File: src/rtl/mux_bus_arbiter_pkg.sv
// Shared encodings for the datapath mux arbiter: FSM states, source indices and widths.
package mux_bus_arbiter_pkg;

  localparam int NUM_SRC = 4;
  localparam int SEL_W   = 2;

  typedef enum logic {
    ST_IDLE  = 1'b0,
    ST_GRANT = 1'b1
  } state_t;

  localparam logic [SEL_W-1:0] SRC_A = 2'd0;
  localparam logic [SEL_W-1:0] SRC_B = 2'd1;
  localparam logic [SEL_W-1:0] SRC_C = 2'd2;
  localparam logic [SEL_W-1:0] SRC_D = 2'd3;

  function automatic logic [NUM_SRC-1:0] onehot(input logic [SEL_W-1:0] idx);
    return NUM_SRC'(1) << idx;
  endfunction

endpackage

File: src/rtl/mux_bus_arbiter_rr_pick4.sv
// Combinational round-robin search: first set req bit starting just after ptr, wrapping,
// ending on ptr itself.
module rr_pick4
  import mux_bus_arbiter_pkg::*;
(
  input  logic [NUM_SRC-1:0] req,
  input  logic [SEL_W-1:0]   ptr,
  output logic [SEL_W-1:0]   pick_idx,
  output logic               pick_valid
);

  logic [SEL_W-1:0] cand;

  // Walk from the farthest candidate back to the nearest so the nearest set bit wins.
  always_comb begin
    pick_idx   = SRC_A;
    pick_valid = 1'b0;
    cand       = SRC_A;
    for (int k = NUM_SRC; k >= 1; k--) begin
      cand = ptr + SEL_W'(k);
      if (req[cand]) begin
        pick_idx   = cand;
        pick_valid = 1'b1;
      end
    end
  end

endmodule

File: src/rtl/mux_bus_arbiter.sv
// Round-robin owner sequencer for the shared 16-bit 4:1 datapath mux, with a bounded
// hold time per ownership and back-to-back handover.
//
// state    | meaning
// ST_IDLE  | no owner; grant=0, sel keeps the last owner index
// ST_GRANT | owner sel holds the bus; hold_cnt counts its granted cycles from 0
module mux_bus_arbiter
  import mux_bus_arbiter_pkg::*;
#(
  parameter int MAX_HOLD = 8,
  parameter int CNT_W    = 8
) (
  input  logic               clk,
  input  logic               rst_n,
  input  logic [NUM_SRC-1:0] req,
  output logic [NUM_SRC-1:0] grant,
  output logic [SEL_W-1:0]   sel,
  output logic               bus_valid,
  output logic               owner_last
);

  localparam logic [CNT_W-1:0] HOLD_LAST = CNT_W'(MAX_HOLD - 1);

  state_t           state;
  logic [SEL_W-1:0] ptr;
  logic [SEL_W-1:0] pick_ptr;
  logic [SEL_W-1:0] pick_idx;
  logic             pick_valid;
  logic [CNT_W-1:0] hold_cnt;
  logic [CNT_W-1:0] hold_nxt;
  logic             release_now;

  // On handover the search starts after the current owner, which is the pointer-to-be.
  assign pick_ptr    = (state == ST_GRANT) ? sel : ptr;
  assign release_now = !req[sel] || (hold_cnt == HOLD_LAST);
  assign hold_nxt    = hold_cnt + CNT_W'(1);

  rr_pick4 u_pick (
    .req        (req),
    .ptr        (pick_ptr),
    .pick_idx   (pick_idx),
    .pick_valid (pick_valid)
  );

  always_ff @(posedge clk or negedge rst_n) begin
    if (!rst_n) begin
      state      <= ST_IDLE;
      ptr        <= SRC_D;
      hold_cnt   <= '0;
      grant      <= '0;
      sel        <= SRC_A;
      bus_valid  <= 1'b0;
      owner_last <= 1'b0;
    end else begin
      case (state)
        ST_IDLE: begin
          if (pick_valid) begin
            state      <= ST_GRANT;
            grant      <= onehot(pick_idx);
            sel        <= pick_idx;
            bus_valid  <= 1'b1;
            hold_cnt   <= '0;
            owner_last <= (HOLD_LAST == '0);
          end
        end
        ST_GRANT: begin
          if (!release_now) begin
            hold_cnt   <= hold_nxt;
            owner_last <= (hold_nxt == HOLD_LAST);
          end else begin
            ptr      <= sel;
            hold_cnt <= '0;
            if (pick_valid) begin
              grant      <= onehot(pick_idx);
              sel        <= pick_idx;
              bus_valid  <= 1'b1;
              owner_last <= (HOLD_LAST == '0);
            end else begin
              state      <= ST_IDLE;
              grant      <= '0;
              bus_valid  <= 1'b0;
              owner_last <= 1'b0;
            end
          end
        end
        default: state <= ST_IDLE;
      endcase
    end
  end

endmodule

File: config.mk
export PLATFORM = ihp-sg13g2
export DESIGN_NAME = mux_bus_arbiter
export DESIGN_NICKNAME = d
export VERILOG_FILES = /design/src/rtl/mux_bus_arbiter_pkg.sv /design/src/rtl/mux_bus_arbiter_rr_pick4.sv /design/src/rtl/mux_bus_arbiter.sv
export SDC_FILE = /design/constraint.sdc
export NUM_CORES = 1
export LEC_CHECK = 0
export ABC_AREA = 1
export BUFFER_PORTS_ARGS = -buffer_cell sg13g2_buf_2
export CAP_MARGIN = 20
export CORE_MARGIN = 17
export CORE_UTILIZATION = 55
export DETAILED_ROUTE_END_ITERATION = 6
export PLACE_DENSITY = 0.77
export SETUP_SLACK_MARGIN = 0.02
export SLEW_MARGIN = 0
export SYNTH_ARGS = -nofsm -noshare
export SYNTH_HDL_FRONTEND = slang
export SYNTH_HIERARCHICAL = 1
export SYNTH_SLANG_ARGS = --single-unit
File: constraint.sdc
create_clock -name clk -period 2.29 [get_ports clk]
set_input_delay 0.1145 -clock clk [delete_from_list [all_inputs] [get_ports clk]]
set_output_delay 0.1145 -clock clk [all_outputs]
set_load 0.02 [all_outputs]
# Yosys cells after proc, flatten, opt, wreduce, memory -nomap -nowiden
# Cells that the tools add are included.
[totals] reg_bits=19 elab_cells=64 inputBits=6
[op_classes] bitwise_logic=1 add_sub_neg=4 shift=1 magnitude_cmp=5 reduce_logical=4 muxes=38 n_eq_ne=4
[op_table] op="$eq 8x3->1 const B" n=2
[op_table] op="$mux 8" n=2
[op_table] op="$pmux 8 s2" n=1
[op_table] op="$lt 2x3->1 const B" n=5
[op_table] op="$mux 1" n=15
[op_table] op="$mux 2" n=7
[op_table] op="$mux 4" n=3
[op_table] op="$bmux 1 s2" n=5
[op_table] op="$add 8x1->8 const B" n=1
[op_table] op="$pmux 4 s2" n=1
[op_table] op="$pmux 1 s2" n=3
[op_table] op="$add 2x2->2 const B" n=2
[op_table] op="$pmux 2 s2" n=1
[op_table] op="$reduce_and 2->1" n=2
[op_table] op="$shl 1x2->4 const A" n=1
[op_table] op="$add 2x1->2 const B" n=1
[op_table] op="$ne 2x1->1 const B" n=1
[op_table] op="$ne 2x2->1 const B" n=1
[op_table] op="$logic_not 1->1" n=1
[op_table] op="$logic_or 1x1->1" n=1
[op_table] op="$not 1->1" n=1

# Longest topological paths before layout
# Gate-level depths: netlist of run 1.
[logic_depth] ltp_word=11 ltp_mapped=16 depth_no_buf=15

# Cells and area by module
# The synthesis of run 1 kept the hierarchy.
[modules_own_cells] module="mux_bus_arbiter" area_each_um2=1756.3 instances=1 cells_per_inst=115 seq_area_each_um2=930.8
[modules_own_cells] module="rr_pick4" area_each_um2=408.2 instances=1 cells_per_inst=40 seq_area_each_um2=0.0

# Worst setup path before layout of run 1
# Ideal clock, no wire load.
[synth_path] path_type="register -> register" start="reg sel[0]" end="reg hold_cnt[5]" setup_ns=0.120 path_slack_ns=0.784 required_ns=2.170 path_buffers=1 path_stages_with_launch=13 synth_period_minus_slack_ns=1.506 arrival_ns=1.387 path_cell_list="dfrbpq_1 > nand2_1 > o21ai_1 > buf_16 > nand2_1 > nand2_2 > nand2_1 > nand2b_1 > nor2_1 > inv_1 > nand2_1 > xor2_1 > nor2_2"
[synth_via] elab_chain_len=8
[synth_rtl] element="from (decl)" line_no="mux_bus_arbiter.sv:17" text="output logic [SEL_W-1:0] sel,"
[synth_rtl] element="from (signal assigned)" line_no="mux_bus_arbiter.sv:60" text="sel <= pick_idx;"
[synth_rtl] element="from (signal assigned)" line_no="mux_bus_arbiter.sv:75" text="sel <= pick_idx;"
[synth_rtl] element="$mux 2 (*)" line_no="mux_bus_arbiter.sv:34" text="assign pick_ptr = (state == ST_GRANT) ? sel : ptr;"
[synth_rtl] element="via pick_ptr[0]" line_no="mux_bus_arbiter.sv:26" text="logic [SEL_W-1:0] pick_ptr;"
[synth_rtl] element="$add 2x2->2 or $bmux 1 s2 (tied branches)" line_no="mux_bus_arbiter_rr_pick4.sv:20, mux_bus_arbiter_rr_pick4.sv:21"
[synth_rtl] element="$bmux 1 s2 or $mux 1 (tied branches)" line_no="mux_bus_arbiter_rr_pick4.sv:21" text="if (req[cand]) begin"
[synth_rtl] element="$mux 1 (implied by the code)" line_no="mux_bus_arbiter_rr_pick4.sv:21"
[synth_rtl] element="$mux 1 (2 in series)" line_no="mux_bus_arbiter_rr_pick4.sv:21"
[synth_rtl] element="$mux 1 (*)" line_no="mux_bus_arbiter_rr_pick4.sv:21"
[synth_rtl] element="via pick_valid" line_no="mux_bus_arbiter.sv:28" text="logic pick_valid;"
[synth_rtl] element="$ne 2x2->1 (no line) (*)"
[synth_rtl] element="to (signal assigned)" line_no="mux_bus_arbiter.sv:68" text="hold_cnt <= hold_nxt;"
[synth_rtl] element="to (decl)" line_no="mux_bus_arbiter.sv:29" text="logic [CNT_W-1:0] hold_cnt;"
# Mark *: on every way through the listed nets, which the timed path passes. The rest lies on a longest branch. The select of a mux whose other input is x is not followed.
# A chain may end at the register's enable or synchronous reset.

# Worst setup path after layout of run 1
[layout_path] start="reg state" end="reg grant[3]"
[layout_lines] element="from (decl)" line_no="mux_bus_arbiter.sv:24" text="state_t state;"
[layout_lines] element="from (signal assigned)" line_no="mux_bus_arbiter.sv:47" text="state <= ST_IDLE;"
[layout_lines] element="from (signal assigned)" line_no="mux_bus_arbiter.sv:58" text="state <= ST_GRANT;"
[layout_lines] element="from (signal assigned)" line_no="mux_bus_arbiter.sv:79" text="state <= ST_IDLE;"
[layout_lines] element="$mux 2 (*)" line_no="mux_bus_arbiter.sv:34"
[layout_lines] element="via pick_ptr[0]" line_no="mux_bus_arbiter.sv:26"
[layout_lines] element="$add 2x2->2 or $bmux 1 s2 (tied branches)" line_no="mux_bus_arbiter_rr_pick4.sv:20, mux_bus_arbiter_rr_pick4.sv:21"
[layout_lines] element="$bmux 1 s2 or $mux 1 (tied branches)" line_no="mux_bus_arbiter_rr_pick4.sv:21"
[layout_lines] element="$mux 1 (implied by the code)" line_no="mux_bus_arbiter_rr_pick4.sv:21"
[layout_lines] element="$mux 1 (2 in series)" line_no="mux_bus_arbiter_rr_pick4.sv:21"
[layout_lines] element="$mux 1 (*)" line_no="mux_bus_arbiter_rr_pick4.sv:21"
[layout_lines] element="via pick_valid" line_no="mux_bus_arbiter.sv:28"
[layout_lines] element="$mux 4" line_no="mux_bus_arbiter.sv:73" text="if (pick_valid) begin"
[layout_lines] element="$mux 4" line_no="mux_bus_arbiter.sv:67" text="if (!release_now) begin"
[layout_lines] element="$pmux 4 s2" line_no="mux_bus_arbiter.sv:55" text="case (state)"
[layout_lines] element="to (signal assigned)" line_no="mux_bus_arbiter.sv:59" text="grant <= onehot(pick_idx);"
[layout_lines] element="to (signal assigned)" line_no="mux_bus_arbiter.sv:74" text="grant <= onehot(pick_idx);"
[layout_lines] element="to (decl)" line_no="mux_bus_arbiter.sv:16" text="output logic [NUM_SRC-1:0] grant,"
# Marks and branches as above.

==> results.sh, run 1 <==
export IMPL_status="complete, no violations"
export IMPL_clockBufferDepth=2
export IMPL_slowest_delay_ns=0.52
export IMPL_yosysSeqAreaShare_pct=43.0
export IMPL_placedInstanceArea_mm2=0.00225
export IMPL_drv_fanout=0
export IMPL_cts_clk_slew_worst_paths_ns=0.06
export IMPL_hold_viol_final=0
export IMPL_fillers=217
export IMPL_gp_congestion=0.474
export IMPL_synth_commonest_cells="nand2_1, dfrbpq_1, nand2_2, inv_1, o21ai_1"
export IMPL_drtAntennaViolNets=0
export IMPL_synth_top_area_share_pct=43.0
export IMPL_slew_headroom_pct=75.1
export IMPL_tritoncts_num_buffers=5
export IMPL_num_rows=16
export IMPL_yosys_warnings=4
export IMPL_timing_final_ws_setup_ns=0.315
export IMPL_setup_tns_ns=0
export IMPL_hold_path_class="primary input to asynchronous set/reset pin"
export IMPL_root_buffer="buf_2"
export IMPL_clock_sinks=19
export IMPL_drive_gt1_share_pct=27.4
export IMPL_start_util_pct=57.4
export IMPL_grt_max_degree=9
export IMPL_holdBufCountCts=0
export IMPL_numPortBuffers=13
export IMPL_timing_rr_end="grant[3]$_DFFE_PN0P_"
export IMPL_rr_worst_depth=10
export IMPL_drt_iter0_drc=49
export IMPL_worstMarginPinSlew_ns=0.625
export IMPL_grtUsagemetal3_pct=9.26
export IMPL_p_int_mw=0.874
export IMPL_max_freq_ghz=0.506
export IMPL_fin_crit_sh_pct=86.2
export IMPL_antenna_found_initial=0
export IMPL_p_switching_mw=0.542
export IMPL_drt_pass1_iter_count=4
export IMPL_wl_metal4_um=84
export IMPL_max_cap_viol_count=0
export IMPL_combPwrFrac_pct=45.5
export IMPL_use_metal2_pct=13.5
export IMPL_routed_wl_mm=3.37
export IMPL_synth_area_leader_cell="dfrbpq_1"
export IMPL_crit_type="flop to flop"
export IMPL_final_util_pct=61.0
export IMPL_grt_overflow_total=0
export IMPL_ir_worst_vdd_uv=5860
export IMPL_via_per_inst=5.65
export IMPL_synthTopCellsByArea="dfrbpq_1, nand2_1, nand2_2"
export IMPL_fin_crit_ns=1.97
export IMPL_grt_setup_unrepaired="false"
export IMPL_die_x_um=96.7
export IMPL_slowest_stage="o21ai_1"
export IMPL_critical_path_startpoint_type="flop"
export IMPL_skew_ns=0.00870
export IMPL_final_cells=175
export IMPL_design_die_area_mm2=0.00936
export IMPL_seq_power_share_pct=46.4
export IMPL_drc=0
export IMPL_syn_nets=161
export IMPL_cp_required_ns=2.35
export IMPL_arrival_ns=2.03
export IMPL_place_inst=169
export IMPL_p_clk_share_pct=8.0
export IMPL_num_io_pins=14
export IMPL_tap_cell_count=0
export IMPL_p_leak_nw=101
export IMPL_fp_dieH_um=96.7
export IMPL_grt_pass1_vias=1001
export IMPL_diodes=0
export IMPL_fin_area_mm2=0.00230
export IMPL_syn_avg_cell_area_um2=14.0
export IMPL_core_mm2=0.00377
export IMPL_grtUsageTotal_pct=5.55
export IMPL_cp_common_cell="nand2_1"
export IMPL_syn2layout_area_growth_pct=6.37
export IMPL_finalNetCount=182
export IMPL_wl_per_cell_um=19.3
export IMPL_busiest_layer="Metal2"
export IMPL_grtUsagemetal4_pct=0
export IMPL_cp_max_fo=8
export IMPL_synth_most_common_cell="nand2_1"
export IMPL_setup_viol=0
export IMPL_ys_types=23
export IMPL_cts_setup_buffers=0
export IMPL_cts_tree="done"
export IMPL_reg2reg_slack_ns=0.32
export IMPL_clock_latency_ns=0.19
export IMPL_synth_ff_type="dfrbpq_1"
export IMPL_vias=988
export IMPL_pre_cts_ws_ns=0.336
export IMPL_synth_area_mm2=0.00216
export IMPL_drv_slew=0
export IMPL_power_density_mw_per_mm2=615
export IMPL_wl_metal2_mm=1.75
export IMPL_synthCells=155
export IMPL_switching_share_pct=38.3
export IMPL_dp_hpwl_mm=2.71
export IMPL_route_metal3_wl_mm=1.54
export IMPL_cts_resized=0
export IMPL_timing_rr_start="state$_DFF_PN0_"
export IMPL_synth_seq_cells=19
export IMPL_cp_end_kind="flop"
export IMPL_grt_pass1_wl_mm=5.70
export IMPL_htree_num_levels=2
export IMPL_crit_chain="o21ai_1 -> nand2_1 -> nand2_2 -> nand2_1 -> nand2b_1 -> nor2_1 -> inv_1 -> nand2_2 -> nand2_1 -> o21ai_1"
## kinds of logic (layout without fill, tap and decap cells)
| kind of cell | after synthesis | count (layout) | synth area share [%] |
|---|---|---|---|
| AOI/OAI and AO/OA | 19 | 19 | 8.13 |
| xor gates and xnor gates | 5 | 5 | 3.35 |
| buffers and inverters | 19 | 39 | 8.05 |
| DFF | 19 | 19 | 43.0 |
| and+or+nand+nor | 93 | 93 | 37.5 |
## metal layers
layer	share of wire (%)	vias up
Metal1	-	539
Metal2	52	430
Metal3	46	19
Metal4	2.5	0
Metal5	0	-
## area by class of cell
cell class	instances	area (µm²)	area share (%)
inverter	18	129	5.59
clock buffer	5	45.4	1.97
multi-input combinational	117	1060	46.0
clock inverter	1	5.44	0.236
sequential	19	931	40.4
timing repair buffer	15	132	5.75
## registers in the layout, summed over array words and instances, names as in the netlist
name        cells
grant           4
hold_cnt        8
bus_valid       1
ptr             2
state           1
sel             2
owner_last      1
## worst max-delay path, delay by kind of cell, from the launching register on
| family | cells | cell delay [ns] |
|---|---|---|
| compound gates | 2 | 0.56 |
| buf+inv | 1 | 0.15 |
| simple gates | 7 | 0.89 |
| flops | 1 | 0.24 |
## cells in the final DEF (no fill, tap or decap)
cell type   n
a21oi_1     5
dfrbpq_1   19
buf_1       2
nand3_1     7
nor2_1     11
nor2b_2     1
o21ai_1    13
inv_2       1
nand2b_1    3
xor2_1      2
inv_8       1
nand2_2    14
nand2_1    40
nand4_1     1
nor2b_1     2
nor2_2      8
nor3_1      3
buf_2      18
inv_1      14
a21o_1      1
xnor2_1     3
and2_1      1
nor3_2      2
inv_4       3
## stage by stage
step / hold slack [ns] / power, mW
3_3_place_gp: 0.280 / 1.28
6_report: 0.131 / 1.42
4_1_cts: 0.123 / 1.42
2_1_floorplan: 0.212 / 1.19
3_5_place_dp: 0.288 / 1.31
5_1_grt: 0.101 / 1.52
## power by group through the flow
stage / registers, mW / logic [mW] / clock network [mW]
global placement: 0.659 / 0.623 / 0
detailed placement: 0.664 / 0.647 / 0
floorplan: 0.674 / 0.512 / 0
CTS: 0.657 / 0.650 / 0.116
global route: 0.665 / 0.725 / 0.133
finish: 0.657 / 0.644 / 0.114
## worst max path at each step
stage	startpoint	end	slack [ns]	cells past startpoint
final	state$_DFF_PN0_	grant[3]$_DFFE_PN0P_	0.32	10
after detailed placement	state$_DFF_PN0_	hold_cnt[2]$_DFFE_PN0P_	0.34	10
after CTS	state$_DFF_PN0_	grant[3]$_DFFE_PN0P_	0.30	10
after global routing	state$_DFF_PN0_	grant[0]$_DFFE_PN0P_	0.12	10
after global placement	state$_DFF_PN0_	hold_cnt[5]$_DFFE_PN0P_	0.43	10
after floorplan	sel[0]$_DFFE_PN0P_	hold_cnt[5]$_DFFE_PN0P_	0.78	12
(Power assumes the default switching activity.)
==> inputs of run 2 (changes only) <==
--- a/config.mk
+++ b/config.mk
@@ -11,7 +11,8 @@
 export CORE_MARGIN = 17
 export CORE_UTILIZATION = 55
 export DETAILED_ROUTE_END_ITERATION = 6
-export PLACE_DENSITY = 0.77
+export PLACE_DENSITY = 0.79
+export RECOVER_POWER = 100
 export SETUP_SLACK_MARGIN = 0.02
 export SLEW_MARGIN = 0
 export SYNTH_ARGS = -nofsm -noshare
==> results.sh, run 2 (synthesized netlist as in run 1, its figures left out) <==
export IMPL_status="complete, no violations"
export IMPL_regMostFlops="hold_cnt"
export IMPL_num_io_pins=14
export IMPL_drv_slew=0
export IMPL_num_rows=16
export IMPL_slowest_delay_ns=0.27
export IMPL_fin_crit_ns=1.89
export IMPL_cts_tree="done"
export IMPL_arrival_ns=1.97
export IMPL_crit_buf_inv=4
export IMPL_htree_num_levels=2
export IMPL_fp_dieH_um=96.7
export IMPL_cp_required_ns=2.37
export IMPL_power_density_mw_per_mm2=609
export IMPL_total_power_mw=1.39
export IMPL_fin_crit_sh_pct=82.6
export IMPL_slew_headroom_pct=88.8
export IMPL_slowest_stage="dfrbpq_1"
export IMPL_clockBufferDepth=2
export IMPL_final_cell_mix="nand2_1, dfrbpq_1, inv_1"
export IMPL_setup_viol=0
export IMPL_hold_viol_final=0
export IMPL_tap_cell_count=0
export IMPL_vias=1051
export IMPL_holdBufCountCts=0
export IMPL_max_cap_viol_count=0
export IMPL_drv_fanout=0
export IMPL_cts_clk_slew_worst_paths_ns=0.06
export IMPL_syn2layout_area_growth_pct=5.45
export IMPL_cp_common_cell="nand2_1"
export IMPL_p_leak_nw=103
export IMPL_cp_max_fo=8
export IMPL_drc=0
export IMPL_routed_wl_mm=3.47
export IMPL_drive_gt1_share_pct=18.4
export IMPL_root_buffer="buf_2"
export IMPL_grtUsageTotal_pct=5.67
export IMPL_hold_path_class="primary input to asynchronous set/reset pin"
export IMPL_antenna_found_initial=0
export IMPL_grt_overflow_total=0
export IMPL_drt_pass1_iter_count=4
export IMPL_layout_commonest_cell="nand2_1"
export IMPL_die_x_um=96.7
export IMPL_drtAntennaViolNets=0
export IMPL_wl_per_cell_um=19.4
export IMPL_worstMarginPinSlew_ns=0.282
export IMPL_tritoncts_num_buffers=5
export IMPL_setup_tns_ns=0
export IMPL_grt_setup_unrepaired="false"
export IMPL_start_util_pct=57.4
export IMPL_grt_pass1_vias=998
export IMPL_drt_iter0_drc=72
export IMPL_clock_latency_ns=0.19
export IMPL_top_regs="hold_cnt (8), grant (4)"
export IMPL_crit_type="flop to flop"
export IMPL_gp_congestion=0.473
export IMPL_max_freq_ghz=0.529
export IMPL_skew_ns=0.0102
export IMPL_core_mm2=0.00377
export IMPL_diodes=0
export IMPL_design_die_area_mm2=0.00936
export IMPL_largest_register_ff_count=8
export IMPL_crit_chain="nand2_1 -> o21ai_1 -> buf_1 -> buf_1 -> inv_1 -> nand2_2 -> nand2_1 -> nor2_1 -> nand2b_1 -> nor2_1 -> inv_1 -> nand2_1 -> xor2_1 -> nor2_2"
export IMPL_critPathTopFamily="simple AND/OR/NAND/NOR gates"
export IMPL_finalNetCount=186
export IMPL_critical_path_startpoint_type="flop"
export IMPL_via_per_inst=5.87
export IMPL_cp_end_kind="flop"
export IMPL_ir_worst_vdd_uv=8010
export IMPL_grt_max_degree=9
export IMPL_numPortBuffers=13
export IMPL_clock_sinks=19
export IMPL_dp_hpwl_mm=2.73
export IMPL_grt_pass1_wl_mm=5.82
-- run 2: repair_timing --
action / in CTS / in global routing
setup buffers: 0 / 4
gates resized for setup: 0 / 0
setup endpoints to repair: 0 / 5
-- run 2: path summary, 6_finish.rpt --
path | from | to | slack (ns) | cells after the start
max in group asynchronous | rst_n | hold_cnt[6]$_DFFE_PN0P_ | 1.82 | 2
hold reg to reg | grant[1]$_DFFE_PN0P_ | grant[1]$_DFFE_PN0P_ | 0.29 | 2
setup reg to reg | state$_DFF_PN0_ | hold_cnt[5]$_DFFE_PN0P_ | 0.40 | 14
hold / removal | rst_n | hold_cnt[2]$_DFFE_PN0P_ | 0.19 | 1
setup / recovery | state$_DFF_PN0_ | hold_cnt[5]$_DFFE_PN0P_ | 0.40 | 14
min in group clk | grant[1]$_DFFE_PN0P_ | grant[1]$_DFFE_PN0P_ | 0.29 | 2
-- run 2: report_power, final --
part           switching, mW  total [mW]  internal, mW
registers             0.0519       0.649         0.597
logic                  0.411       0.627         0.216
clock network         0.0692       0.114        0.0447
total                  0.532        1.39         0.858
-- run 2: metrics by stage --
step	instances	utilization (%)	hold WS, ns	area (µm²)	setup WS, ns
floorplan	155	-	0.212	2160	0.784
global placement	169	59.7	0.283	2250	0.439
detailed placement	169	59.7	0.288	2250	0.267
CTS	175	61.0	0.133	2300	0.212
global route	179	60.5	0.190	2280	0.213
finish	179	60.5	0.193	2280	0.399
-- run 2: final cells by class --
class | instances | area [µm²]
sequential | 19 | 931
inverter | 18 | 111
timing repair buffer | 19 | 145
clock buffer | 5 | 45.4
fill | 214 | 1490
multi-input combinational | 117 | 1050
clock inverter | 1 | 5.44
-- run 2: metal layers --
metal	track usage (%)	part of all wire, %	routed length [µm]
Metal2	13.7	50	1720
Metal3	9.45	46	1610
Metal4	0	4.0	140
Metal5	0	0	0
==> inputs of run 3 (changes only) <==
--- a/config.mk
+++ b/config.mk
@@ -9,9 +9,9 @@
 export BUFFER_PORTS_ARGS = -buffer_cell sg13g2_buf_2
 export CAP_MARGIN = 20
 export CORE_MARGIN = 17
-export CORE_UTILIZATION = 55
+export CORE_UTILIZATION = 52
 export DETAILED_ROUTE_END_ITERATION = 6
-export PLACE_DENSITY = 0.79
+export PLACE_DENSITY = 0.78
 export RECOVER_POWER = 100
 export SETUP_SLACK_MARGIN = 0.02
 export SLEW_MARGIN = 0
==> constraint.sdc (replaced) <==
create_clock -name clk -period 1.6 [get_ports clk]
set_input_delay 0.08 -clock clk [delete_from_list [all_inputs] [get_ports clk]]
set_output_delay 0.08 -clock clk [all_outputs]
set_load 0.02 [all_outputs]
==> results.sh, run 3 (synthesized netlist as in run 1, its figures left out) <==
export IMPL_status="complete, no violations"
export IMPL_hold_viol_final=0
export IMPL_antenna_found_initial=0
export IMPL_setup_tns_ns=0
export IMPL_routed_wl_mm=3.40
export IMPL_largest_register_ff_count=8
export IMPL_cp_end_kind="flop"
export IMPL_p_clk_share_pct=8.1
export IMPL_clock_sinks=19
export IMPL_critical_path_startpoint_type="flop"
export IMPL_worstSetupStartpoint="ptr[0]$_DFFE_PN1P_"
export IMPL_slowest_stage="dfrbpq_1"
export IMPL_gp_congestion=0.467
export IMPL_grt_pass1_vias=1071
export IMPL_grt_max_degree=9
export IMPL_critPathTopFamily="simple AND/OR/NAND/NOR gates"
export IMPL_worstMarginPinSlew_ns=0.230
export IMPL_p_int_mw=1.27
export IMPL_drc=0
export IMPL_syn2layout_area_growth_pct=8.72
export IMPL_tap_cell_count=0
export IMPL_htree_num_levels=2
export IMPL_multi_input_area_mm2=0.00106
export IMPL_fillers=215
export IMPL_fin_crit_ns=1.41
export IMPL_grt_setup_unrepaired="false"
export IMPL_wl_metal4_um=45
export IMPL_timing_rr_start="ptr[0]$_DFFE_PN1P_"
export IMPL_hold_path_class="primary input to asynchronous set/reset pin"
export IMPL_place_inst=173
export IMPL_grtUsageTotal_pct=5.56
export IMPL_cp_common_cell="nor2_2"
export IMPL_max_freq_ghz=0.707
export IMPL_grt_overflow_total=0
export IMPL_layout_commonest_cell="nand2_1"
export IMPL_drtAntennaViolNets=0
export IMPL_drt_pass1_iter_count=4
export IMPL_vias=995
export IMPL_crit_chain="o21ai_1 -> buf_4 -> nor2_2 -> nor2_2 -> nand2_1 -> nand2b_1 -> nor2_1 -> buf_1 -> nor3_1 -> nor3_2"
export IMPL_finalNetCount=188
export IMPL_crit_buf_inv=2
export IMPL_power_density_mw_per_mm2=871
export IMPL_p_switching_mw=0.784
export IMPL_start_util_pct=56.1
export IMPL_core_mm2=0.00386
export IMPL_setup_viol=0
export IMPL_final_cell_mix="nand2_1, dfrbpq_1, buf_1"
export IMPL_fp_dieH_um=98.5
export IMPL_p_leak_nw=104
export IMPL_via_per_inst=5.50
export IMPL_seq_power_share_pct=44.8
export IMPL_holdBufCountCts=0
export IMPL_arrival_ns=1.48
export IMPL_top_regs="hold_cnt (8), grant (4)"
export IMPL_route_metal3_wl_mm=1.61
export IMPL_cp_required_ns=1.67
export IMPL_skew_ns=0.00860
export IMPL_drt_iter0_drc=27
export IMPL_slew_headroom_pct=90.8
export IMPL_wl_per_cell_um=18.8
export IMPL_design_die_area_mm2=0.00971
export IMPL_grt_pass1_wl_mm=5.96
export IMPL_clockBufferDepth=2
export IMPL_dp_hpwl_mm=2.71
export IMPL_fin_crit_sh_pct=88.4
export IMPL_max_cap_viol_count=0
export IMPL_cp_max_fo=8
export IMPL_switching_share_pct=38.3
export IMPL_regMostFlops="hold_cnt"
export IMPL_drive_gt1_share_pct=24.9
export IMPL_combPwrFrac_pct=47.1
export IMPL_crit_type="flop to flop"
export IMPL_cts_tree="done"
export IMPL_root_buffer="buf_2"
export IMPL_ir_worst_vdd_uv=10000
export IMPL_cts_clk_slew_worst_paths_ns=0.06
export IMPL_num_rows=16
export IMPL_diodes=0
export IMPL_wl_metal2_mm=1.75
export IMPL_final_cells=181
export IMPL_tritoncts_num_buffers=5
export IMPL_num_io_pins=14
export IMPL_final_util_pct=60.9
export IMPL_seq_area_um2=933
export IMPL_die_x_um=98.5
export IMPL_numPortBuffers=13
export IMPL_drv_slew=0
export IMPL_slowest_delay_ns=0.20
export IMPL_clock_latency_ns=0.19
export IMPL_drv_fanout=0
[run 3: layout make-up]
class | instances | area share [%]
clock inverters | 1 | 0.231
clock buffers | 5 | 1.93
multi-input cells | 117 | 45.1
inverters | 18 | 5.63
flip-flops and latches | 19 | 39.6
repair buffers | 21 | 7.48
[run 3: worst paths after layout]
path	end	slack (ns)	depth (start not counted)
setup / recovery	hold_cnt[2]$_DFFE_PN0P_	0.19	10
hold / removal	grant[1]$_DFFE_PN0P_	0.12	1
setup reg to reg	hold_cnt[2]$_DFFE_PN0P_	0.19	10
hold reg to reg	grant[1]$_DFFE_PN0P_	0.30	2
max in group asynchronous	hold_cnt[7]$_DFFE_PN0P_	1.18	2
min in group clk	grant[1]$_DFFE_PN0P_	0.30	2
[run 3: metrics by stage]
stage	worst slack (ns)	instance area [µm²]	hold slack, ns	power, mW
floorplan	0.0939	2160	0.177	1.70
global placement	0.0869	2280	0.279	1.85
finish	0.186	2350	0.116	2.05
detailed placement	0.0445	2280	0.278	1.87
global route	0.0184	2350	0.106	2.21
CTS	0.0843	2350	0.0708	2.05
[run 3: power groups by stage]
stage / clock network [mW] / logic [mW] / registers [mW]
global route: 0.188 / 1.09 / 0.932
CTS: 0.169 / 0.963 / 0.920
finish: 0.165 / 0.965 / 0.919
detailed placement: 0 / 0.942 / 0.930
global placement: 0 / 0.921 / 0.925
floorplan: 0 / 0.733 / 0.965
[run 3: repair_timing]
item | CTS | global route
setup buffers | 2 | 0
endpoints found under the setup margin | 1 | 8
resized for setup | 0 | 7
cloned | 0 | 0
pin swaps | 1 | 0
[run 3: per-layer routing]
metal   global-route usage (%)  vias up  share of wire, %
Metal1                       -      550                 -
Metal2                    13.8      430                51
Metal3                    9.05       15                47
Metal4                       0        0               1.3
Metal5                       0        -                 0
